This design was run with modified .lib files in place of the original ASAP7 PDK's. Gate delays, capacitances and power were changed (see the excerpt below), so these are not the results of the original ASAP7. The PDK's .lef, .gds and wire RC files are unchanged.

<file path="src/rtl/score_event_queue.sv">
// score_event_queue: captures per-type scoring events into small pending
// counters and issues at most one BCD score increment per cycle. Each
// increment is scaled by a combo multiplier that rises for rapid hits.
//
// Ports:
//   clk           system clock
//   reset         asynchronous active-high reset
//   startOfFrame  one-cycle pulse per video frame (combo timebase)
//   evt_req[3:0]  one-cycle event strobes, bit k = event type k
//   hold          keep capturing but issue nothing
//   flush         discard queue and end combo
//   add_en        one-cycle strobe: add add_value to the score
//   add_value     BCD increment {tens,ones}, valid while add_en=1
//   combo         current multiplier 1..3
//   drop_cnt      events lost to a full queue, saturates at 255
module score_event_queue #(
  parameter int unsigned COMBO_FRAMES = 30,
  parameter int unsigned PEND_MAX     = 3
) (
  input  logic       clk,
  input  logic       reset,
  input  logic       startOfFrame,
  input  logic [3:0] evt_req,
  input  logic       hold,
  input  logic       flush,
  output logic       add_en,
  output logic [7:0] add_value,
  output logic [1:0] combo,
  output logic [7:0] drop_cnt
);

  localparam int unsigned NTYPES = 4;
  localparam int unsigned PW     = 2;
  localparam int unsigned TW     = $clog2(COMBO_FRAMES + 1);
  localparam int unsigned DW     = 8;

  logic [NTYPES-1:0][PW-1:0] pend, pend_nxt;
  logic [TW-1:0]             timer;
  logic                      iss_v;
  logic [1:0]                iss_k;
  logic [1:0]                combo_new;
  logic [7:0]                val_new;
  logic [2:0]                ndrop;
  logic [DW:0]               drop_sum;
  logic [DW-1:0]             drop_nxt;
  logic                      win_open;

  // BCD increment for event type k at multiplier m
  function automatic logic [7:0] bcd_value(input logic [1:0] k, input logic [1:0] m);
    logic [7:0] v;
    case ({k, m})
      4'b00_01: v = 8'h01;
      4'b00_10: v = 8'h02;
      4'b00_11: v = 8'h03;
      4'b01_01: v = 8'h05;
      4'b01_10: v = 8'h10;
      4'b01_11: v = 8'h15;
      4'b10_01: v = 8'h10;
      4'b10_10: v = 8'h20;
      4'b10_11: v = 8'h30;
      4'b11_01: v = 8'h25;
      4'b11_10: v = 8'h50;
      4'b11_11: v = 8'h75;
      default:  v = 8'h00;
    endcase
    return v;
  endfunction

  assign win_open = (timer < TW'(COMBO_FRAMES));

  // Issue selection, combo step, capture/drop bookkeeping
  always_comb begin
    iss_v     = 1'b0;
    iss_k     = 2'd0;
    combo_new = 2'd1;
    val_new   = 8'h00;
    pend_nxt  = pend;
    ndrop     = 3'd0;
    drop_sum  = '0;
    drop_nxt  = drop_cnt;

    // Ascending scan so the highest non-empty type wins
    for (int k = 0; k < int'(NTYPES); k++) begin
      if (pend[k] != '0) begin
        iss_v = !hold && !flush;
        iss_k = 2'(k);
      end
    end

    if (win_open) combo_new = (combo == 2'd3) ? 2'd3 : combo + 2'd1;
    val_new = bcd_value(iss_k, combo_new);

    // Capture and issue of the same type in one cycle cancel out
    for (int k = 0; k < int'(NTYPES); k++) begin
      if (evt_req[k] && !(iss_v && iss_k == 2'(k))) begin
        if (pend[k] == PW'(PEND_MAX)) ndrop = ndrop + 3'd1;
        else                          pend_nxt[k] = pend[k] + PW'(1);
      end else if (!evt_req[k] && iss_v && iss_k == 2'(k)) begin
        pend_nxt[k] = pend[k] - PW'(1);
      end
    end

    drop_sum = {1'b0, drop_cnt} + (DW+1)'(ndrop);
    drop_nxt = drop_sum[DW] ? {DW{1'b1}} : drop_sum[DW-1:0];
  end

  // State and registered outputs; flush overrides capture and issue
  always_ff @(posedge clk or posedge reset) begin
    if (reset) begin
      pend      <= '0;
      add_en    <= 1'b0;
      add_value <= 8'h00;
      combo     <= 2'd1;
      timer     <= TW'(COMBO_FRAMES);
      drop_cnt  <= '0;
    end else if (flush) begin
      pend   <= '0;
      add_en <= 1'b0;
      combo  <= 2'd1;
      timer  <= TW'(COMBO_FRAMES);
    end else begin
      pend     <= pend_nxt;
      drop_cnt <= drop_nxt;
      add_en   <= iss_v;
      if (iss_v) begin
        combo     <= combo_new;
        add_value <= val_new;
        timer     <= '0;
      end else begin
        if (startOfFrame && win_open) timer <= timer + TW'(1);
        // Expired window shows x1 on the combo output
        if (!win_open) combo <= 2'd1;
      end
    end
  end

endmodule

</file>
<file path="config.mk">
export PLATFORM = asap7
export DESIGN_NAME = score_event_queue
export DESIGN_NICKNAME = d
export VERILOG_FILES = /design/src/rtl/score_event_queue.sv
export SDC_FILE = /design/constraint.sdc
export NUM_CORES = 1
export LEC_CHECK = 0
export BC_NLDM_LIB_FILES = /design/modified/asap7sc7p5t_AO_RVT_FF_nldm_211120.lib /design/modified/asap7sc7p5t_INVBUF_RVT_FF_nldm_220122.lib /design/modified/asap7sc7p5t_OA_RVT_FF_nldm_211120.lib /design/modified/asap7sc7p5t_SIMPLE_RVT_FF_nldm_211120.lib /design/modified/asap7sc7p5t_SEQ_RVT_FF_nldm_220123.lib
export BUFFER_PORTS_ARGS = -buffer_cell BUFx3_ASAP7_75t_R
export CORE_UTILIZATION = 59
export CORNER = BC
export CTS_CLUSTER_DIAMETER = 50
export DETAILED_ROUTE_END_ITERATION = 12
export PLACE_DENSITY = 0.82
export RECOVER_POWER = 50
export REMOVE_ABC_BUFFERS = 1
export SETUP_SLACK_MARGIN = 40.0
export SLEW_MARGIN = 5
export SYNTH_ARGS = -nofsm -noshare
export SYNTH_HDL_FRONTEND = slang
export SYNTH_SLANG_ARGS = --single-unit
</file>
<file path="constraint.sdc">
# times in ps, capacitances in fF
create_clock -name clk -period 1007 [get_ports clk]
set_clock_uncertainty 15 [all_clocks]
set_input_delay 100.7 -clock clk [delete_from_list [all_inputs] [get_ports clk]]
set_output_delay 100.7 -clock clk [all_outputs]
set_load 5 [all_outputs]
</file>
<file path="asap7_excerpts/config.mk">
# Some lines of asap7/config.mk
# A value set with ?= is a default, which the design's own settings replace.
export DONT_USE_CELLS          = *x1p*_ASAP7* *xp*_ASAP7*
export DONT_USE_CELLS          += SDF* ICG*
export IO_PLACER_H             ?= M4
export IO_PLACER_V             ?= M5
export MIN_ROUTING_LAYER       ?= M2
export MIN_CLK_ROUTING_LAYER   ?= M4
export MAX_ROUTING_LAYER       ?= M7
</file>
<file path="asap7_excerpts/tech.lef">
# Some lines of asap7/lef/asap7_tech_1x_201209.lef
LAYER M2
  TYPE ROUTING ;
  DIRECTION HORIZONTAL ;
  WIDTH 0.018 ;
  PITCH 0.045 0.036 ;
END M2
LAYER M3
  TYPE ROUTING ;
  DIRECTION VERTICAL ;
  PITCH 0.036 ;
  WIDTH 0.018 ;
END M3
LAYER M4
  TYPE ROUTING ;
  DIRECTION HORIZONTAL ;
  PITCH 0.048 ;
  WIDTH 0.024 ;
END M4
LAYER M5
  TYPE ROUTING ;
  DIRECTION VERTICAL ;
  PITCH 0.048 ;
  WIDTH 0.024 ;
END M5
LAYER M6
  TYPE ROUTING ;
  DIRECTION HORIZONTAL ;
  PITCH 0.064 ;
  WIDTH 0.032 ;
END M6
LAYER M7
  TYPE ROUTING ;
  DIRECTION VERTICAL ;
  PITCH 0.064 ;
  WIDTH 0.032 ;
  TYPE ROUTING ;
  DIRECTION VERTICAL ;
END M7
# Some lines of asap7/lef/asap7sc7p5t_28_R_1x_220121a.lef
SITE asap7sc7p5t
  CLASS CORE ;
  SIZE 0.054 BY 0.270 ;
END asap7sc7p5t
</file>
<file path="asap7_excerpts/setRC.tcl">
# Some lines of asap7/setRC.tcl
# Resistance in kohm and capacitance in fF, per um of wire. Final timing uses extracted values instead.
set_layer_rc -layer M2 -resistance 4.62311E-02 -capacitance 1.84542E-01
set_layer_rc -layer M3 -resistance 3.63251E-02 -capacitance 1.53955E-01
set_layer_rc -layer M4 -resistance 2.03083E-02 -capacitance 1.89434E-01
set_layer_rc -layer M5 -resistance 1.93005E-02 -capacitance 1.71593E-01
set_layer_rc -layer M6 -resistance 1.18619E-02 -capacitance 1.76146E-01
set_layer_rc -layer M7 -resistance 1.25311E-02 -capacitance 1.47030E-01
set_wire_rc -signal -resistance 3.23151E-02 -capacitance 1.73323E-01
set_wire_rc -clock -resistance 5.13971E-02 -capacitance 1.44549E-01
</file>
<file path="asap7_excerpts/modified/cells.lib">
/* modified .lib: these are not the original PDK's values */
/* Excerpt of the modified library that the flow read. Cells: for some kinds of gate, the type with
   the most instances after synthesis of run 1. It also covers part of the worst setup path after
   synthesis of run 1. Delay tables are given for some arcs of that path, cut to the rows and
   columns near its slews and loads. Of an arc's conditions, only those that set its delay on the
   path are kept. The other tables are samples, cut to their first index points. All files have the
   units and conditions of the first. Everything else is left out. */
/* /design/modified/asap7sc7p5t_AO_RVT_FF_nldm_211120.lib (modified) */
library (asap7sc7p5t_AO_RVT_FF_nldm_211120) {
  delay_model : table_lookup;
  capacitive_load_unit (1,ff);
  leakage_power_unit : "1pW";
  time_unit : "1ps";
  voltage_unit : "1V";
  nom_voltage : 0.77;
  lu_table_template (delay_template_7x7_x1) {
    variable_1 : input_net_transition;
    variable_2 : total_output_net_capacitance;
  }
  power_lut_template (power_template_7x7_x1) {
    variable_1 : input_transition_time;
    variable_2 : total_output_net_capacitance;
  }
  cell (AO21x1_ASAP7_75t_R) {
    area : 0.08748;
    leakage_power () {
      value : 81.1949;
    }
    pin (Y) {
      direction : output;
      function : "(A1 * A2) + (B)";
      max_capacitance : 46.08;
      timing () {
        related_pin : "A1";
        timing_sense : positive_unate;
        timing_type : combinational;
        cell_rise (delay_template_7x7_x1) {
          index_1 ("5, 10");
          index_2 ("0.72, 1.44, 2.88");
          values ( \
            "11.198, 13.2638, 16.9639", \
            "11.9953, 14.0645, 17.7597" \
          );
        }
      }
      internal_power () {
        related_pin : "B";
        when : "(!A1 * !A2)";
        rise_power (power_template_7x7_x1) {
          index_1 ("5, 10, 20");
          index_2 ("0.72, 1.44");
          values ( \
            "0.0722465, 0.0756453", \
            "0.0687776, 0.0715743", \
            "0.0667464, 0.0692816" \
          );
        }
      }
    }
    pin (A1) {
      direction : input;
      capacitance : 0.570407;
    }
    pin (A2) {
      direction : input;
      capacitance : 0.583439;
    }
    pin (B) {
      direction : input;
      capacitance : 0.583706;
    }
  }
}
/* /design/modified/asap7sc7p5t_INVBUF_RVT_FF_nldm_220122.lib (modified) */
library (asap7sc7p5t_INVBUF_RVT_FF_nldm_211120) {
  lu_table_template (delay_template_7x7_x1) {
    variable_1 : input_net_transition;
    variable_2 : total_output_net_capacitance;
  }
  power_lut_template (power_template_7x7_x1) {
    variable_1 : input_transition_time;
    variable_2 : total_output_net_capacitance;
  }
  cell (BUFx2_ASAP7_75t_R) {
    area : 0.0729;
    leakage_power () {
      value : 100.025;
    }
    pin (Y) {
      direction : output;
      function : "A";
      max_capacitance : 92.16;
      timing () {
        related_pin : "A";
        timing_sense : positive_unate;
        timing_type : combinational;
        cell_rise (delay_template_7x7_x1) {
          index_1 ("5, 10, 20");
          index_2 ("1.44, 2.88");
          values ( \
            "18.3512, 21.6585", \
            "20.5562, 23.8551", \
            "24.464, 27.7423" \
          );
        }
      }
    }
    pin (A) {
      direction : input;
      capacitance : 0.594353;
    }
  }
  cell (INVx1_ASAP7_75t_R) {
    area : 0.04374;
    leakage_power () {
      value : 31.6377;
    }
    pin (Y) {
      direction : output;
      function : "!A";
      max_capacitance : 46.08;
      timing () {
        related_pin : "A";
        timing_sense : negative_unate;
        timing_type : combinational;
        cell_rise (delay_template_7x7_x1) {
          index_1 ("5, 10, 20");
          index_2 ("0.72, 1.44");
          values ( \
            "5.0451, 6.96343", \
            "6.48081, 8.59696", \
            "8.51261, 11.3235" \
          );
        }
      }
      internal_power () {
        related_pin : "A";
        rise_power (power_template_7x7_x1) {
          index_1 ("5, 10, 20");
          index_2 ("0.72, 1.44, 2.88");
          values ( \
            "0.0921073, 0.094862, 0.0971223", \
            "0.0886835, 0.0903414, 0.0920193", \
            "0.0898794, 0.0905272, 0.0910677" \
          );
        }
      }
    }
    pin (A) {
      direction : input;
      capacitance : 0.704227;
    }
  }
}
/* /design/modified/asap7sc7p5t_OA_RVT_FF_nldm_211120.lib (modified) */
library (asap7sc7p5t_OA_RVT_FF_nldm_211120) {
  lu_table_template (delay_template_7x7_x1) {
    variable_1 : input_net_transition;
    variable_2 : total_output_net_capacitance;
  }
  cell (OA211x2_ASAP7_75t_R) {
    area : 0.11664;
    pin (Y) {
      direction : output;
      function : "(A1 * B * C) + (A2 * B * C)";
      max_capacitance : 92.16;
      timing () {
        related_pin : "B";
        timing_sense : positive_unate;
        timing_type : combinational;
        when : "(A1 * A2 * C)";
        cell_fall (delay_template_7x7_x1) {
          index_1 ("5, 10");
          index_2 ("1.44, 2.88, 5.76");
          values ( \
            "35.2878, 39.2607, 45.5716", \
            "37.4732, 41.4415, 47.7669" \
          );
        }
      }
    }
    pin (A1) {
      direction : input;
      capacitance : 0.562813;
    }
    pin (A2) {
      direction : input;
      capacitance : 0.593236;
    }
    pin (B) {
      direction : input;
      capacitance : 0.454498;
    }
    pin (C) {
      direction : input;
      capacitance : 0.465151;
    }
  }
  cell (OA21x2_ASAP7_75t_R) {
    area : 0.10206;
    leakage_power () {
      value : 134.968;
    }
    pin (Y) {
      direction : output;
      function : "(A1 * B) + (A2 * B)";
      max_capacitance : 92.16;
    }
    pin (A1) {
      direction : input;
      capacitance : 0.643091;
    }
    pin (A2) {
      direction : input;
      capacitance : 0.67443;
    }
    pin (B) {
      direction : input;
      capacitance : 0.661774;
    }
  }
}
/* /design/modified/asap7sc7p5t_SIMPLE_RVT_FF_nldm_211120.lib (modified) */
library (asap7sc7p5t_SIMPLE_RVT_FF_nldm_250407) {
  lu_table_template (delay_template_7x7) {
    variable_1 : input_net_transition;
    variable_2 : total_output_net_capacitance;
  }
  cell (AND2x2_ASAP7_75t_R) {
    area : 0.08748;
    pin (Y) {
      direction : output;
      function : "(A * B)";
      max_capacitance : 92.16;
      timing () {
        related_pin : "A";
        timing_sense : positive_unate;
        timing_type : combinational;
        cell_fall (delay_template_7x7) {
          index_1 ("40, 80");
          index_2 ("1.44, 2.88");
          values ( \
            "33.3585, 36.4933", \
            "43.2782, 46.6746" \
          );
        }
      }
    }
    pin (A) {
      direction : input;
      capacitance : 0.429801;
    }
    pin (B) {
      direction : input;
      capacitance : 0.438528;
    }
  }
  cell (AND3x1_ASAP7_75t_R) {
    area : 0.08748;
    cell_leakage_power : 71.5754;
    leakage_power () {
      value : 71.5754;
    }
    pin (Y) {
      direction : output;
      function : "(A * B * C)";
      max_capacitance : 46.08;
    }
    pin (A) {
      direction : input;
      capacitance : 0.496525;
    }
    pin (B) {
      direction : input;
      capacitance : 0.46546;
    }
    pin (C) {
      direction : input;
      capacitance : 0.490517;
    }
  }
  cell (FAx1_ASAP7_75t_R) {
    area : 0.20412;
    cell_leakage_power : 129.433;
    leakage_power () {
      value : 129.433;
    }
    pin (CON) {
      direction : output;
      function : "(!A * !B) + (!A * !CI) + (!B * !CI)";
      max_capacitance : 46.08;
    }
    pin (SN) {
      direction : output;
      function : "(A * B * !CI) + (A * !B * CI) + (!A * B * CI) + (!A * !B * !CI)";
      max_capacitance : 46.08;
      timing () {
        related_pin : "A";
        timing_sense : positive_unate;
        timing_type : combinational;
        when : "(B * !CI)";
        cell_fall (delay_template_7x7) {
          index_1 ("10, 20");
          index_2 ("1.44, 2.88, 5.76");
          values ( \
            "47.3953, 70.1992, 115.495", \
            "50.4431, 73.3256, 118.666" \
          );
        }
      }
    }
    pin (A) {
      direction : input;
      capacitance : 1.55289;
    }
    pin (B) {
      direction : input;
      capacitance : 1.7039;
    }
    pin (CI) {
      direction : input;
      capacitance : 1.25498;
    }
  }
  cell (NAND2x1_ASAP7_75t_R) {
    area : 0.08748;
    cell_leakage_power : 81.7855;
    leakage_power () {
      value : 81.7855;
    }
    pin (Y) {
      direction : output;
      function : "(!A) + (!B)";
      max_capacitance : 46.08;
      timing () {
        related_pin : "A";
        timing_sense : negative_unate;
        timing_type : combinational;
        cell_rise (delay_template_7x7) {
          index_1 ("5, 10, 20");
          index_2 ("0.72, 1.44, 2.88");
          values ( \
            "8.76308, 11.0256, 15.4237", \
            "10.6152, 12.8913, 17.3193", \
            "13.8926, 16.6007, 21.2033" \
          );
        }
      }
    }
    pin (A) {
      direction : input;
      capacitance : 1.0574;
    }
    pin (B) {
      direction : input;
      capacitance : 1.05894;
    }
  }
  cell (NOR2x1_ASAP7_75t_R) {
    area : 0.08748;
    cell_leakage_power : 55.0475;
    leakage_power () {
      value : 55.0475;
    }
    pin (Y) {
      direction : output;
      function : "(!A * !B)";
      max_capacitance : 46.08;
      timing () {
        related_pin : "A";
        timing_sense : negative_unate;
        timing_type : combinational;
        cell_fall (delay_template_7x7) {
          index_1 ("5, 10");
          index_2 ("2.88, 5.76");
          values ( \
            "16.9502, 26.3377", \
            "19.0994, 28.5264" \
          );
        }
      }
    }
    pin (A) {
      direction : input;
      capacitance : 0.969602;
    }
    pin (B) {
      direction : input;
      capacitance : 0.982729;
    }
  }
  cell (OR2x2_ASAP7_75t_R) {
    area : 0.08748;
    cell_leakage_power : 73.6913;
    leakage_power () {
      value : 73.6913;
    }
    pin (Y) {
      direction : output;
      function : "(A) + (B)";
      max_capacitance : 92.16;
    }
    pin (A) {
      direction : input;
      capacitance : 0.591343;
    }
    pin (B) {
      direction : input;
      capacitance : 0.589203;
    }
  }
  cell (OR4x2_ASAP7_75t_R) {
    area : 0.11664;
    pin (Y) {
      direction : output;
      function : "(A) + (B) + (C) + (D)";
      max_capacitance : 92.16;
      timing () {
        related_pin : "D";
        timing_sense : positive_unate;
        timing_type : combinational;
        cell_fall (delay_template_7x7) {
          index_1 ("5, 10, 20");
          index_2 ("1.44, 2.88, 5.76");
          values ( \
            "32.2363, 35.5807, 40.9302", \
            "33.0597, 36.403, 41.748", \
            "34.5556, 37.8972, 43.246" \
          );
        }
      }
    }
    pin (A) {
      direction : input;
      capacitance : 0.676662;
    }
    pin (B) {
      direction : input;
      capacitance : 0.632389;
    }
    pin (C) {
      direction : input;
      capacitance : 0.630033;
    }
    pin (D) {
      direction : input;
      capacitance : 0.648606;
    }
  }
  cell (TIEHIx1_ASAP7_75t_R) {
    area : 0.04374;
    cell_leakage_power : 0.709174;
    leakage_power () {
      value : 0.709174;
    }
    pin (H) {
      direction : output;
      function : "1";
    }
  }
  cell (XNOR2x2_ASAP7_75t_R) {
    area : 0.16038;
    cell_leakage_power : 106.512;
    leakage_power () {
      value : 106.512;
    }
    pin (Y) {
      direction : output;
      function : "(A * B) + (!A * !B)";
      max_capacitance : 92.16;
      timing () {
        related_pin : "B";
        timing_sense : positive_unate;
        timing_type : combinational;
        when : "A";
        cell_fall (delay_template_7x7) {
          index_1 ("10, 20");
          index_2 ("1.44, 2.88, 5.76");
          values ( \
            "24.3357, 27.5276, 32.799", \
            "26.9854, 30.1598, 35.4475" \
          );
        }
      }
    }
    pin (A) {
      direction : input;
      capacitance : 0.844147;
    }
    pin (B) {
      direction : input;
      capacitance : 0.791185;
    }
  }
}
/* /design/modified/asap7sc7p5t_SEQ_RVT_FF_nldm_220123.lib (modified) */
library (asap7sc7p5t_SEQ_RVT_FF_nldm_220123) {
  lu_table_template (delay_template_7x7) {
    variable_1 : input_net_transition;
    variable_2 : total_output_net_capacitance;
  }
  power_lut_template (passive_power_template_7x1) {
    variable_1 : input_transition_time;
  }
  cell (DFFASRHQNx1_ASAP7_75t_R) {
    area : 0.37908;
    leakage_power () {
      value : 146.817;
    }
    pin (QN) {
      direction : output;
      function : "IQN";
      max_capacitance : 46.08;
      timing () {
        related_pin : "CLK";
        timing_sense : non_unate;
        timing_type : rising_edge;
        cell_rise (delay_template_7x7) {
          index_1 ("5, 10");
          index_2 ("0.72, 1.44, 2.88");
          values ( \
            "59.1102, 64.7613, 74.0886", \
            "61.5344, 67.2016, 76.5334" \
          );
        }
      }
    }
    pin (CLK) {
      direction : input;
      capacitance : 0.402522;
      internal_power () {
        when : "(!D * !RESETN * !SETN * !QN)";
        rise_power (passive_power_template_7x1) {
          index_1 ("5, 10");
          values ( \
            "0.183975, 0.181313" \
          );
        }
      }
    }
    pin (D) {
      direction : input;
      capacitance : 0.498743;
    }
    pin (RESETN) {
      direction : input;
      capacitance : 0.642327;
    }
    pin (SETN) {
      direction : input;
      capacitance : 0.931568;
    }
    ff (IQN,IQNN) {
      clear : "!SETN";
      clocked_on : "CLK";
      next_state : "!D";
      preset : "!RESETN";
    }
  }
}
</file>
Results with the modified .lib:
-- Yosys cells after proc, flatten, opt, wreduce, memory -nomap -nowiden
Memories as Yosys holds them, arrays and structs flattened. A register that Yosys moved wholly into a read port is not among the register bits.
Cells that the tools add are included.
- register bits after elaboration: 32
- memory bits (read-only): 96
- bits of input ports: 9
- output and inout port bits: 19
- logic and storage cells: 120
- memories: 1
- memories (memory ; words ; width ; read ports ; clocked after memory_dff ; wr ports ; line ; RTL):
    (no name shown) ; 16 ; 6 ; 1 ; 1 ; 0 ; 51 ; case ({k, m})
- $add $sub $neg: 14
- magnitude comparators: 1
- equality and inequality tests: 13
- mux-type cells: 38
- bitwise operators: 1
- reductions and logical operators: 43
- operators with widths (kind ; number):
    2-to-1 mux 2 bit ; 19
    logical AND 1 bit ; 18
    2-to-1 mux 3 bit ; 6
    2-to-1 mux 8 bit ; 2
    2-to-1 mux 5 bit ; 3
    inequality test 3 bit, second input constant ; 5
    nonzero test 3 bit ; 5
    equality test 2 bit, second input constant ; 7
    adder 2 x 1 -> 2 bit, second input constant ; 5
    logical NOT 1 bit ; 10
    AND reduction 2 bit ; 5
    adder 3 x 1 -> 3 bit, second input constant ; 3
    adder 8 x 3 -> 9 bit ; 1
    2-to-1 mux 1 bit ; 8
    nonzero test 2 bit ; 4
    subtractor 2 x 1 -> 2 bit, second input constant ; 4
    adder 5 x 1 -> 5 bit, second input constant ; 1
    < comparator 5 bit, second input constant ; 1
    equality test 2 x 1 -> 1 bit, second input constant ; 1
    logical NOT 2 bit ; 1
    NOT 1 bit ; 1

-- Depth between registers and ports, before layout
Gate-level depths: netlist of run 1.
- depth in word-level cells: 21
- depth in mapped cells: 12

-- Worst setup path after synthesis of run 1
No wires, ideal clock.
- path type: input -> register
- from: input flush
- to: register drop_cnt[2]
- setup time: 10.7 ps
- data arrival time: 452.7 ps
- setup slack: 528.6 ps
- stages on the path: 10
- path buffers: 0
- path through: NOR2x1 AND4x2 OR4x2 FAx1 AND2x2 XNOR2x2 FAx1 XOR2x2 OR4x1 OA211x2
- word-level cells in the longest chain between the ends: 21
- elaborated cells on any way between the ends: 30
- ends and longest elaborated chain (element ; line ; RTL):
    from (decl) ; 25 ; input logic flush,
    logical NOT 1 bit ; 85 ; iss_v = !hold && !flush;
    logical AND 1 bit ; 85 ;
    2-to-1 mux 1 bit (4 in a row) ; 84 ; if (pend[k] != '0) begin
    logical AND 1 bit ; 95 ; if (evt_req[k] && !(iss_v && iss_k == 2'(k))) begin
    logical NOT 1 bit ; 95 ;
    logical AND 1 bit ; 95 ;
    2-to-1 mux 1 bit ; 95 ;
    adder 3 x 1 -> 3 bit ; 96 ; if (pend[k] == PW'(PEND_MAX)) ndrop = ndrop + 3'd1;
    [2 not listed] ; n/a ;
    adder 3 x 1 -> 3 bit ; 96 ;
    2-to-1 mux 3 bit ; 96 ;
    2-to-1 mux 3 bit ; 95 ;
    adder 3 x 1 -> 3 bit ; 96 ;
    2-to-1 mux 3 bit ; 96 ;
    2-to-1 mux 3 bit ; 95 ;
    adder 8 x 3 -> 9 bit ; 103 ; drop_sum = {1'b0, drop_cnt} + (DW+1)'(ndrop);
    2-to-1 mux 8 bit ; 104 ; drop_nxt = drop_sum[DW] ? {DW{1'b1}} : drop_sum[DW-1:0];
    to (signal assigned) ; 123 ; drop_cnt <= drop_nxt;
    to (decl) ; 29 ; output logic [7:0] drop_cnt
Parallel ways exist; a longest one is shown, timed or not.
A chain may end at the register's enable or synchronous reset.

-- Final worst setup path of run 1
- from: register pend[6] (netlist name)
- to: register drop_cnt[2]
- word-level cells in the longest chain between the ends: 18
- elaborated cells on any way between the ends: 32
- ends and longest elaborated chain (element ; line ; RTL):
    from (decl) ; 37 ; logic [NTYPES-1:0][PW-1:0] pend, pend_nxt;
    from (signal assigned) ; 122 ; pend <= pend_nxt;
    nonzero test 2 bit ; 84 ;
    2-to-1 mux 2 bit ; 84 ;
    logical NOT 2 bit ; 95 ;
    logical AND 1 bit ; 95 ;
    logical NOT 1 bit ; 95 ;
    logical AND 1 bit ; 95 ;
    2-to-1 mux 1 bit ; 95 ;
    adder 3 x 1 -> 3 bit ; 96 ;
    [2 not listed] ; n/a ;
    adder 3 x 1 -> 3 bit ; 96 ;
    2-to-1 mux 3 bit ; 96 ;
    2-to-1 mux 3 bit ; 95 ;
    adder 3 x 1 -> 3 bit ; 96 ;
    2-to-1 mux 3 bit ; 96 ;
    2-to-1 mux 3 bit * ; 95 ;
    adder 8 x 3 -> 9 bit * ; 103 ;
    2-to-1 mux 8 bit * ; 104 ;
Every way passes the cells marked *; elsewhere a longest branch is shown, timed or not.

-- The excerpt's cells in the synthesized netlist of run 1
- instances and area (cell ; number ; total area (µm²)):
    INVx1 ; 37 ; 1.618
    DFFASRHQNx1 ; 30 ; 11.372
    AO21x1 ; 19 ; 1.662
    OA21x2 ; 13 ; 1.327
    NAND2x1 ; 9 ; 0.787
    AND3x1 ; 8 ; 0.700
    OR2x2 ; 8 ; 0.700
    AND2x2 ; 7 ; 0.612
    NOR2x1 ; 7 ; 0.612
    XNOR2x2 ; 4 ; 0.642
    OA211x2 ; 4 ; 0.467
    BUFx2 ; 4 ; 0.292
    FAx1 ; 2 ; 0.408
    OR4x2 ; 2 ; 0.233
    TIEHIx1 ; 1 ; 0.044
    other types (23) ; 61 ; 7.290
    total ; 216 ; 28.766

-- Slew, load and delay along the worst setup path after synthesis of run 1
No wires, ideal clock.
- path type: input -> register
- input arrival: 100.7 ps
- arcs (cell ; arc ; edge in and out ; input slew (ps) ; fanout ; output load (fF) ; cell delay (ps)):
    NOR2x1 ; A to Y ; rise to fall ; 0.0 ; 8 ; 4.40 ; 19.7
    AND4x2 ; C to Y ; fall to fall ; 35.6 ; 4 ; 2.15 ; 30.5
    OR4x2 ; D to Y ; fall to fall ; 12.8 ; 2 ; 2.22 ; 35.3
    FAx1 ; A to SN ; fall to fall ; 15.1 ; 5 ; 3.62 ; 83.5
    AND2x2 ; A to Y ; fall to fall ; 70.8 ; 1 ; 0.72 ; 39.3
    XNOR2x2 ; B to Y ; fall to fall ; 10.4 ; 1 ; 1.70 ; 25.0
    FAx1 ; B to CON ; fall to rise ; 12.6 ; 1 ; 0.72 ; 21.7
    XOR2x2 ; A to Y ; rise to fall ; 40.8 ; 2 ; 1.71 ; 36.6
    OR4x1 ; D to Y ; fall to fall ; 12.4 ; 1 ; 0.45 ; 26.1
    OA211x2 ; B to Y ; fall to fall ; 8.7 ; 1 ; 0.50 ; 34.3
- data arrival time: 452.7 ps
- required time: 981.3 ps
- setup slack: 528.6 ps

Results with the modified .lib:
==> qor.txt, run 1 <==
Initial Util -> 0.617
Syn avg cell area -> 0.133 sq um
Worst-path clk slew -> 28 ps
Switching power share of the total -> 0.457
Largest net degree at the start of global routing -> 31
Area Growth Syn to Fin -> 17.3%
Clock Sinks -> 30
Port buffer count -> 25
Final setup TNS -> 0 ps
Slowest stage cell, crit path -> DFFASRHQNx1
Postcts setup bufs -> 0
Ant. Diodes -> 0
Post-placement cell count -> 313
Reg power frac -> 0.296
Layout Cells excl Fill -> 321
TritonCTS clock tree -> done
Synth Flop Type -> DFFASRHQNx1
First DRT Iteration DRCs -> 36
Overflow after GRT -> 0
Worst Path Arrival -> 556 ps
Routability Congestion -> 0.530
Endpoints failing hold -> 0
Post-route antenna net violation count -> 0
Sequential area share after synthesis -> 0.395
Worst hold-check path type -> in2reg
Top-Level Pins -> 28
Status -> finished, final reports clean
Drt wl/cell -> 1.50 microns
Placed Area -> 32.9 sq um
Final Setup Violations -> 0
Share of layout cells above drive strength 1 -> 0.310
Tot Pwr -> 0.106 mW
Routed via count -> 2076
Int Pwr -> 0.0574 mW
DRC viols -> 0
Clock power share -> 0.268
Latest clock arrival within the worst-skew pair -> 54 ps
Vias in the first global route -> 1904
FP Rows -> 25
M3 Wirelength -> 245 microns
Synth warn -> 3
Die width -> 8.98 microns
Leak -> 16.8 nW
CTS H-tree depth -> 2
Routed vias/inst -> 6.47
Max-slew violations -> 0
Die area -> 80.7 sq um
# fillers -> 267
Crit Path Class -> reg2reg
Fin crit share -> 0.516
Minimum clock period -> 520 ps
Height of the die -> 8.98 microns
Number of synthesized register bits -> 30
Root buffer cell -> BUFx2
Slowest cell delay on critical path -> 103 ps
Post-synth ARST share -> 1.00
Crit-path cells -> AND4x2 > AND4x2 > OR4x2 > FAx1 > AND2x2 > XNOR2x2 > FAx1 > XOR2x2 > OR4x1 > OA211x2
Logic pwr share -> 0.436
CP bufs+invs -> 0
Critical path startpoint category -> flop
CP required -> 1043 ps
CTS resizes -> 0
Critical path capture point type -> flop
Pwr Density -> 3130 nW/um^2
Max Clock Freq -> 1920 MHz
Post-DP HPWL -> 356 microns
CTS hold repair buffers -> 0
Design area -> 33.8 sq um
Routed length on M2 -> 179 microns
CTS Buf Count -> 5
WL final -> 483 microns
Relative slew slack -> 0.509
First-pass GRT wire length -> 808 microns
Worst-path fanout max -> 9
Number of distinct library cells after synthesis -> 38
Core area -> 46.7 sq um
GRT Util Overall -> 0.0792
Family with the most delay on the worst path -> simple AND/OR/NAND/NOR gates
RSZ-0062 raised after global routing -> no
M4 WL post-DR -> 39 microns
Synthesized netlist cell count -> 216
Longest Clk Path Bufs -> 2
Final net count -> 281
Syn Std Cell Area -> 28.8 sq um
TritonRoute pass-1 iters -> 3
Maximum vdd drop -> 0.568 mV
Least-Margin Pin Slew -> 157 ps
NetSw -> 0.0483 mW
Max-cap viol count -> 0
==> logic make-up after synthesis <==
kind of cell / after synthesis / share of synthesized area
fa+ha+maj: 3 / 0.0188
xor+xnor: 7 / 0.0390
buf+inv: 45 / 0.0836
compound gates: 61 / 0.233
flops: 30 / 0.395
other cells: 2 / 0.00304
simple gates: 68 / 0.228
==> metal layers <==
layer | track usage | share of wire | vias to the layer above
M6 | 0 | 0 | 0
M3 | 0.160 | 0.51 | 110
M4 | 0.0262 | 0.081 | 25
M2 | 0.169 | 0.37 | 1128
M1 | - | - | 813
M5 | 0.0308 | 0.039 | 0
M7 | 0 | 0 | -
==> Yosys cell counts (5+ instances only) <==
| cell type | number | area (sq um) |
|---|---|---|
| INVx1 | 37 | 1.62 |
| DFFASRHQNx1 | 30 | 11.4 |
| AO21x1 | 19 | 1.66 |
| OA21x2 | 13 | 1.33 |
| NAND2x1 | 9 | 0.787 |
| AND3x1 | 8 | 0.700 |
| AOI21x1 | 8 | 0.933 |
| OR2x2 | 8 | 0.700 |
| AND2x2 | 7 | 0.612 |
| NOR2x1 | 7 | 0.612 |
| OR3x1 | 6 | 0.525 |
| AND4x1 | 5 | 0.510 |
| OR4x1 | 5 | 0.510 |
==> registers in the layout, summed over array words and instances (netlist names) <==
register   flops
drop_cnt       8
add_en         1
combo          2
pend           8
timer          5
add_value      6
==> worst reg2reg max path: cells and delay by family, from the launching register on <==
kind / cells / stage delay [ps]
adder cells (fa/ha/maj): 2 / 113
XOR/XNOR: 2 / 64
AO/OA/AOI/OAI: 1 / 35
flip-flops: 1 / 103
AND/OR/NAND/NOR: 5 / 189
==> layout by cell type (no fill, tap or decap), drive strengths merged, types with 3 or more instances in the layout <==
cell type,count
AO21,19
AO32,4
OA21,13
NAND2,9
AO221,3
OR3,11
AOI21,8
OR2,8
TIEHI,30
AND4,7
XNOR2,4
NOR2,7
OAI21,4
XOR2,3
BUF,33
AND3,9
OR4,7
INV,37
DFFASRHQN,30
AND2,7
OA211,4
==> power by group through the flow <==
stage          Clock, mW  Sequential, mW  Combinational (mW)
2_1_floorplan          0          0.0309              0.0360
3_3_place_gp           0          0.0318              0.0460
3_5_place_dp           0          0.0319              0.0461
4_1_cts           0.0288          0.0313              0.0463
5_1_grt           0.0301          0.0318              0.0483
6_report          0.0284          0.0313              0.0461
==> stage by stage <==
stage	worst slack, ps	utilization	hold WS, ps
floorplan	521	-	45.1
global placement	438	0.706	46.8
detailed placement	436	0.706	47.5
CTS	490	0.724	44.2
global route	471	0.723	43.5
finish	487	0.723	45.4
==> area by class of cell <==
| class | instances | area, sq um | share of cell area |
|---|---|---|---|
| Sequential cell | 30 | 11.4 | 0.337 |
| Multi-Input combinational cell | 139 | 14.9 | 0.441 |
| Tie cell | 32 | 1.40 | 0.0415 |
| Tap cell | 50 | 1.46 | 0.0432 |
| Clock buffer | 8 | 0.831 | 0.0246 |
| Timing Repair Buffer | 25 | 2.17 | 0.0644 |
| Inverter | 37 | 1.62 | 0.0479 |
==> worst paths after layout <==
path / slack [ps] / from / cells past startpoint / to
max reg2reg: 487 / pend[6] / 10 / drop_cnt[2]
min: 45 / hold / 3 / pend[4]
min in group asynchronous: 51 / reset / 2 / drop_cnt[5]
max in group asynchronous: 843 / reset / 2 / timer[4]
max: 487 / pend[6] / 10 / drop_cnt[2]
min reg2reg: 47 / add_value[2] / 1 / add_value[2]
Note: power is estimated with default switching activity, not from simulation.
==> run 2, diff against run 1 <==
--- a/config.mk
+++ b/config.mk
@@ -7,11 +7,11 @@
 export LEC_CHECK = 0
 export BC_NLDM_LIB_FILES = /design/modified/asap7sc7p5t_AO_RVT_FF_nldm_211120.lib /design/modified/asap7sc7p5t_INVBUF_RVT_FF_nldm_220122.lib /design/modified/asap7sc7p5t_OA_RVT_FF_nldm_211120.lib /design/modified/asap7sc7p5t_SIMPLE_RVT_FF_nldm_211120.lib /design/modified/asap7sc7p5t_SEQ_RVT_FF_nldm_220123.lib
 export BUFFER_PORTS_ARGS = -buffer_cell BUFx3_ASAP7_75t_R
-export CORE_UTILIZATION = 59
+export CORE_UTILIZATION = 58
 export CORNER = BC
 export CTS_CLUSTER_DIAMETER = 50
 export DETAILED_ROUTE_END_ITERATION = 12
-export PLACE_DENSITY = 0.82
+export PLACE_DENSITY = 0.81
 export RECOVER_POWER = 50
 export REMOVE_ABC_BUFFERS = 1
 export SETUP_SLACK_MARGIN = 40.0
==> constraint.sdc (replaced) <==
# times in ps, capacitances in fF
create_clock -name clk -period 490 [get_ports clk]
set_clock_uncertainty 15 [all_clocks]
set_input_delay 49 -clock clk [delete_from_list [all_inputs] [get_ports clk]]
set_output_delay 49 -clock clk [all_outputs]
set_load 5 [all_outputs]
Results with the modified .lib:
==> run 2 against run 1 <==
Compared with the run above: critical path depth rose by 2; global-route usage grew 0.54 points; utilization is 2.9 points higher; count of clock-buffer cells in the layout is the same; combinational power grew 120%; hold slack worse by 42 ps; non-clock buffer count grew 18; critical endpoint is now drop_cnt[0]; largest cell class unchanged.
==> qor.txt, run 2 (synthesized netlist as in run 1, its figures left out) <==
Status -> finished, final reports clean
Fin crit share -> 0.909 (+0.392)
Crit Path Class -> reg2reg
Worst path most repeated cell -> AND4x2
Critical path startpoint category -> flop
First DRT Iteration DRCs -> 15 (-58%)
CP startpoint -> pend[5]
Final net count -> 299 (+6.4%)
Relative slew slack -> 0.496 (-0.0126)
Max-slew violations -> 0 (unchanged)
Minimum clock period -> 445 ps (-74.7 ps)
Tot Pwr -> 0.222 mW (+110%)
Height of the die -> 9.04 microns (+0.67%)
Maximum vdd drop -> 1.57 mV (+180%)
Crit-path cells -> AND4x2 > AND4x2 > OR4x2 > FAx1 > BUFx3 > INVx2 > OA21x2 > AO32x1 > AO21x2 > MAJx2 > OA211x2 > AOI211x1
Drt wl/cell -> 1.53 microns (+1.7%)
Worst R2R Setup Slack -> 45 ps (-442 ps)
Worst Path Arrival -> 463 ps (-93 ps)
Post-DP HPWL -> 374 microns (+4.9%)
Routed via count -> 2192 (+5.6%)
TritonRoute pass-1 iters -> 4 (+1)
Port buffer count -> 25 (unchanged)
Routability Congestion -> 0.512 (-3.5%)
Area Growth Syn to Fin -> 23.0%
Critical path capture point type -> flop
Family with the most delay on the worst path -> compound AO/OA/AOI/OAI gates
Clock Sinks -> 30 (unchanged)
Worst R2R Start -> pend[5]
Worst-path clk slew -> 28 ps (about the same)
CTS Buf Count -> 5 (unchanged)
Die area -> 81.8 sq um (+1.3%)
Final Setup Violations -> 0 (unchanged)
Root buffer cell -> BUFx2
Routed vias/inst -> 6.47 (about the same)
Leak -> 18.7 nW (+12%)
CP required -> 508 ps (-535 ps)
WL final -> 519 microns (+7.5%)
Hold EP -> pend[5]
Latest clock arrival within the worst-skew pair -> 53 ps (about the same)
RSZ-0062 raised after global routing -> yes
Max Clock Freq -> 2250 MHz (+17%)
Post-route antenna net violation count -> 0 (unchanged)
Ant. Diodes -> 0 (unchanged)
Slowest cell delay on critical path -> 74 ps (-29 ps)
TritonCTS clock tree -> done
Pwr Density -> 6280 nW/um^2 (+100%)
Core area -> 47.0 sq um (+0.78%)
Commonest non-fill, non-tap cells in the layout -> INVx1 (36), BUFx3 (33), DFFASRHQNx1 (30), TIEHIx1 (30), AO21x1 (18)
Max-cap viol count -> 0 (unchanged)
Longest Clk Path Bufs -> 2 (unchanged)
Most common cell after layout, fill and taps aside -> INVx1
Hold Crit Depth -> 4 (+1)
CP bufs+invs -> 2 (+2)
Endpoints failing hold -> 0 (unchanged)
Slowest stage cell, crit path -> DFFASRHQNx1
FP Rows -> 25 (unchanged)
Die width -> 9.04 microns (+0.67%)
Vias in the first global route -> 2034 (+6.8%)
First-pass GRT wire length -> 874 microns (+8.2%)
Crit Reg-Reg Endpoint -> drop_cnt[0]
DRC viols -> 0 (unchanged)
Top flop regs -> drop_cnt: 8 flops, pend: 8 flops, add_value: 6 flops
# fillers -> 249 (-6.7%)
GRT Util Overall -> 0.0846 (+0.00542)
Final setup TNS -> 0 ps (unchanged)
Worst hold-check path type -> in2reg
Worst hold start -> evt_req[2]
CTS H-tree depth -> 2 (unchanged)
Top-Level Pins -> 28 (unchanged)
Initial Util -> 0.612 (-0.00477)
Overflow after GRT -> 0 (unchanged)
Share of layout cells above drive strength 1 -> 0.363 (+0.0534)
Worst-path fanout max -> 8 (-1)
R2R depth -> 12 (+2)
Least-Margin Pin Slew -> 161 ps (+4.05 ps)
Largest net degree at the start of global routing -> 31 (unchanged)
-- run 2: cell count changes in the layout (fill, tap and decap cells not counted), sizes merged --
| cell | before | now |
|---|---|---|
| BUF | 33 | 51 |
-- run 2: per-layer routing --
layer / track usage / vias up / wire (microns)
M6: 0 / 0 / 0
M2: 0.191 / 1205 / 195
M1: - / 851 / -
M7: 0 / - / 0
M4: 0.0302 / 17 / 51
M3: 0.170 / 119 / 259
M5: 0.0218 / 0 / 14
-- run 2: power breakdown --
part	leakage (nW)	internal (mW)	switching (mW)	total, mW
Combinational	15.4	0.0421	0.0595	0.102
Sequential	2.62	0.0495	0.0126	0.0622
Clock	0.713	0.0290	0.0294	0.0584
Total	18.7	0.121	0.102	0.222
-- run 2: worst max path at each step --
stage / to / cells after the start
6_report: drop_cnt[0] / 12
5_1_grt: drop_cnt[0] / 12
4_1_cts: drop_cnt[0] / 12
3_5_place_dp: drop_cnt[2] / 10
3_3_place_gp: drop_cnt[2] / 10
2_1_floorplan: drop_cnt[2] / 10
-- run 2: area by class of cell --
type | instances | area, sq um | area share
Sequential cell | 30 | 11.4 | 0.321
Timing Repair Buffer | 43 | 3.62 | 0.102
Multi-Input combinational cell | 139 | 15.1 | 0.426
Tap cell | 50 | 1.46 | 0.0412
Inverter | 37 | 1.63 | 0.0461
Clock buffer | 8 | 0.831 | 0.0235
Tie cell | 32 | 1.40 | 0.0396
-- run 2: timing repair --
action / 4_1_cts / 5_1_grt
gates resized for setup: 1 / 3
hold buffers: 2 / 0
setup buffers: 5 / 4
pin swaps: 4 / 14
endpoints found under the hold margin: 4 / 0
endpoints found under the setup margin: 8 / 5
-- run 2: metrics by stage --
step	utilization	setup WS [ps]	hold WS (ps)	area, sq um	std cells
final	0.753	44.7	3.22	35.4	339
after global routing	0.753	35.3	0.989	35.4	339
after CTS	0.744	42.6	2.00	35.0	335
after detailed placement	0.713	13.3	47.2	33.5	320
after global placement	0.713	19.6	46.9	33.5	320
after floorplan	-	3.86	21.7	29.3	238
-- run 2: worst reg2reg max path: cells and delay by family (launching register included) --
family	cells	stage delay (ps)
AOI/OAI and AO/OA	5	113
adders and majority gates	2	89
buffers and inverters	2	37
DFF	1	74
and+or+nand+nor	3	97
==> run 3, diff against run 2 <==
--- a/config.mk
+++ b/config.mk
@@ -5,13 +5,15 @@
 export SDC_FILE = /design/constraint.sdc
 export NUM_CORES = 1
 export LEC_CHECK = 0
+export ABC_AREA = 1
 export BC_NLDM_LIB_FILES = /design/modified/asap7sc7p5t_AO_RVT_FF_nldm_211120.lib /design/modified/asap7sc7p5t_INVBUF_RVT_FF_nldm_220122.lib /design/modified/asap7sc7p5t_OA_RVT_FF_nldm_211120.lib /design/modified/asap7sc7p5t_SIMPLE_RVT_FF_nldm_211120.lib /design/modified/asap7sc7p5t_SEQ_RVT_FF_nldm_220123.lib
 export BUFFER_PORTS_ARGS = -buffer_cell BUFx3_ASAP7_75t_R
-export CORE_UTILIZATION = 58
+export CORE_UTILIZATION = 59
 export CORNER = BC
 export CTS_CLUSTER_DIAMETER = 50
 export DETAILED_ROUTE_END_ITERATION = 12
-export PLACE_DENSITY = 0.81
+export GPL_TIMING_DRIVEN = 0
+export PLACE_DENSITY = 0.82
 export RECOVER_POWER = 50
 export REMOVE_ABC_BUFFERS = 1
 export SETUP_SLACK_MARGIN = 40.0
Results with the modified .lib:
==> run 3 against run 2 <==
Compared with the run above: sequential share of layout area fell by 2.5 points; die area rose by 6.3%; combinational power rose by 73%; critical path type unchanged; highest routed layer unchanged.
==> qor.txt, run 3 <==
Longest Clk Path Bufs -> 2 (unchanged)
Area Growth Syn to Fin -> 21.2%
Crit Path Class -> reg2reg
Syn Std Cell Area -> 31.6 sq um (+9.9%)
Worst-path fanout max -> 4 (-4)
Critical path startpoint category -> flop
Family with the most delay on the worst path -> simple AND/OR/NAND/NOR gates
Post-synth ARST share -> 1.00 (unchanged)
Relative slew slack -> 0.505 (+0.00870)
Initial Util -> 0.618 (+0.00616)
Area leader, netlist -> DFFASRHQNx1
Fin crit share -> 0.874 (-0.0343)
R2R depth -> 18 (+6)
Worst R2R Setup Slack -> 61 ps (+17 ps)
Max-cap viol count -> 0 (unchanged)
Number of distinct library cells after synthesis -> 33 (-13%)
Clock Sinks -> 30 (unchanged)
Max Clock Freq -> 2330 MHz (+3.9%)
Share of layout cells above drive strength 1 -> 0.242 (-0.122)
Maximum vdd drop -> 1.78 mV (+13%)
Hold_ws -> 2.63 ps (-0.591 ps)
Design area -> 38.3 sq um (+8.3%)
Largest net degree at the start of global routing -> 31 (unchanged)
NetSw -> 0.158 mW (+56%)
Int Pwr -> 0.146 mW (+21%)
CP required -> 508 ps (about the same)
Placed Area -> 36.2 sq um (+7.9%)
Pwr Density -> 7950 nW/um^2 (+27%)
GRT Util Overall -> 0.0759 (-0.00867)
Latest clock arrival within the worst-skew pair -> 52 ps (about the same)
Cell with the most instances after synthesis -> INVx1
Minimum clock period -> 429 ps (-16.8 ps)
Sequential area share after synthesis -> 0.360 (-0.0357)
Logic pwr share -> 0.577 (+0.120)
Top-Level Pins -> 28 (unchanged)
Overflow after GRT -> 0 (unchanged)
First-pass GRT wire length -> 864 microns (-1.1%)
Worst R2R Start -> pend[3]
RSZ-0062 raised after global routing -> no
Clock power share -> 0.168 (-0.095)
Number of synthesized register bits -> 30 (unchanged)
Post-DP HPWL -> 382 microns (+2.3%)
Routed via count -> 2275 (+3.8%)
CTS H-tree depth -> 2 (unchanged)
Syn avg cell area -> 0.125 sq um (-5.8%)
Die width -> 9.32 microns (+3.1%)
Crit-path cells -> NAND2x1 > NOR2x1 > AOI21x1 > AOI21x1 > NAND2x2 > FAx1 > BUFx3 > INVx1 > AOI21x1 > INVx1 > AOI21x1 > NAND2x1 > NAND2x1 > NAND2x1 > AOI21x1 > NAND3x1 > INVx1 > AOI21x1
Final Setup Violations -> 0 (unchanged)
Synthesized netlist cell count -> 252 (+17%)
Post-route antenna net violation count -> 0 (unchanged)
Worst Path Arrival -> 447 ps (-17 ps)
CTS Buf Count -> 5 (unchanged)
Final net count -> 337 (+13%)
Most common cell after layout, fill and taps aside -> INVx1
CP bufs+invs -> 4 (+2)
Status -> finished, final reports clean
Commonest non-fill, non-tap cells in the layout -> INVx1 (66), BUFx3 (32), DFFASRHQNx1 (30), TIEHIx1 (30), AOI21x1 (22)
Synth Flop Type -> DFFASRHQNx1
Routability Congestion -> 0.536 (+4.6%)
WL final -> 511 microns (-1.5%)
Ant. Diodes -> 0 (unchanged)
# fillers -> 289 (+16%)
Height of the die -> 9.32 microns (+3.1%)
Drt wl/cell -> 1.35 microns (-12%)
Vias in the first global route -> 2066 (+1.6%)
Worst-path clk slew -> 27 ps (about the same)
Worst hold-check path type -> in2async
Worst path most repeated cell -> AOI21x1
Critical path capture point type -> flop
Crit Reg-Reg Endpoint -> drop_cnt[5]
Root buffer cell -> BUFx2
Core area -> 51.2 sq um (+8.8%)
Synth warn -> 3 (unchanged)
Top flop regs -> drop_cnt: 8 flops, pend: 8 flops, add_value: 6 flops
Yosys top cell area share -> 0.360 (-0.0357)
FP Rows -> 26 (+4.0%)
Slowest stage cell, crit path -> DFFASRHQNx1
Top cells by area, synth -> DFFASRHQNx1 (36%), INVx1 (9.1%), AOI21x1 (8.1%), AO21x1 (5.3%), NOR2x1 (5.0%)
Routed vias/inst -> 6.00 (-7.2%)
Switching power share of the total -> 0.520 (+0.0625)
Port buffer count -> 25 (unchanged)
TritonRoute pass-1 iters -> 4 (unchanged)
TritonCTS clock tree -> done
DRC viols -> 0 (unchanged)
Slowest cell delay on critical path -> 88 ps (+14 ps)
Max-slew violations -> 0 (unchanged)
Endpoints failing hold -> 0 (unchanged)
First DRT Iteration DRCs -> 28 (+13)
Reg power frac -> 0.254 (-0.026)
Least-Margin Pin Slew -> 158 ps (-2.78 ps)
Leak -> 18.8 nW (+0.67%)
Die area -> 86.9 sq um (+6.3%)
CTS hold repair buffers -> 0 (-2)
Commonest cells in the netlist -> INVx1 (66), DFFASRHQNx1 (30), AOI21x1 (22)
==> run 3: cell types whose count changed after synthesis, sizes merged, moves of 5 or more <==
cell,change
OR2,-8
AND3,+5
AOI21,+14
OR3,-10
NAND2,+10
INV,+30
OA21,-9
NOR2,+14
AND4,-6
NAND3,+6
==> run 3: kinds of logic (layout without fill, tap and decap cells) <==
family | count (synthesis) | count (layout) | share of synthesized area
XOR/XNOR | 6 | 6 | 0.0304
buffers and inverters | 72 | 117 | 0.107
adder cells (fa/ha/maj) | 2 | 2 | 0.0129
AND/OR/NAND/NOR | 77 | 77 | 0.249
AO/OA/AOI/OAI | 63 | 63 | 0.238
flip-flops | 30 | 30 | 0.360
other | 2 | 32 | 0.00277
==> run 3: how the worst max path moves through the flow <==
stage | slack, ps | endpoint | cells after the start | start
global placement | -15 | drop_cnt[5] | 17 | pend[4]
finish | 61 | drop_cnt[5] | 18 | pend[3]
CTS | 41 | drop_cnt[5] | 18 | pend[7]
floorplan | 17 | drop_cnt[3] | 16 | pend[4]
global route | 42 | drop_cnt[5] | 18 | pend[3]
detailed placement | -20 | drop_cnt[5] | 17 | pend[4]
==> run 3: timing repair <==
item	4_1_cts	5_1_grt
gates resized for setup	0	2
setup buffers	7	10
setup endpoints to repair	8	7
pin swaps	2	8
hold endpoints to repair	0	0
==> run 3: final cells by class <==
cell class                 count  area (sq um)  share of cell area
tap                           52          1.52              0.0396
multi-input combinational    148          16.8               0.438
inverter                      67          2.95              0.0768
tie                           32          1.40              0.0365
clock buffer                   8         0.714              0.0186
sequential                    30          11.4               0.297
timing repair buffer          42          3.60              0.0940
==> run 3: power groups by stage <==
| stage | sequential [mW] | combinational (mW) | clock [mW] |
|---|---|---|---|
| after global placement | 0.0804 | 0.162 | 0 |
| after floorplan | 0.0786 | 0.131 | 0 |
| after detailed placement | 0.0809 | 0.164 | 0 |
| after CTS | 0.0778 | 0.170 | 0.0525 |
| final | 0.0776 | 0.176 | 0.0513 |
| after global routing | 0.0791 | 0.185 | 0.0557 |
==> run 3: layer usage <==
metal,wire length [microns],share of wire,global-route usage
M2,188,0.37,0.157
M3,260,0.51,0.160
M4,45,0.088,0.0267
M5,16,0.031,0.0274
M6,0,0,0
M7,0,0,0
==> run 3: metrics by stage <==
| stage | utilization | std cells | total power, mW | worst slack (ps) | TNS [ps] |
|---|---|---|---|---|---|
| 6_report | 0.749 | 379 | 0.305 | 61.5 | 0 |
| 5_1_grt | 0.749 | 379 | 0.320 | 41.6 | 0 |
| 4_1_cts | 0.733 | 369 | 0.301 | 40.7 | 0 |
| 3_5_place_dp | 0.707 | 354 | 0.245 | -19.8 | -99.4 |
| 3_3_place_gp | 0.707 | 354 | 0.243 | -15.0 | -71.9 |
| 2_1_floorplan | - | 277 | 0.209 | 16.9 | 0 |
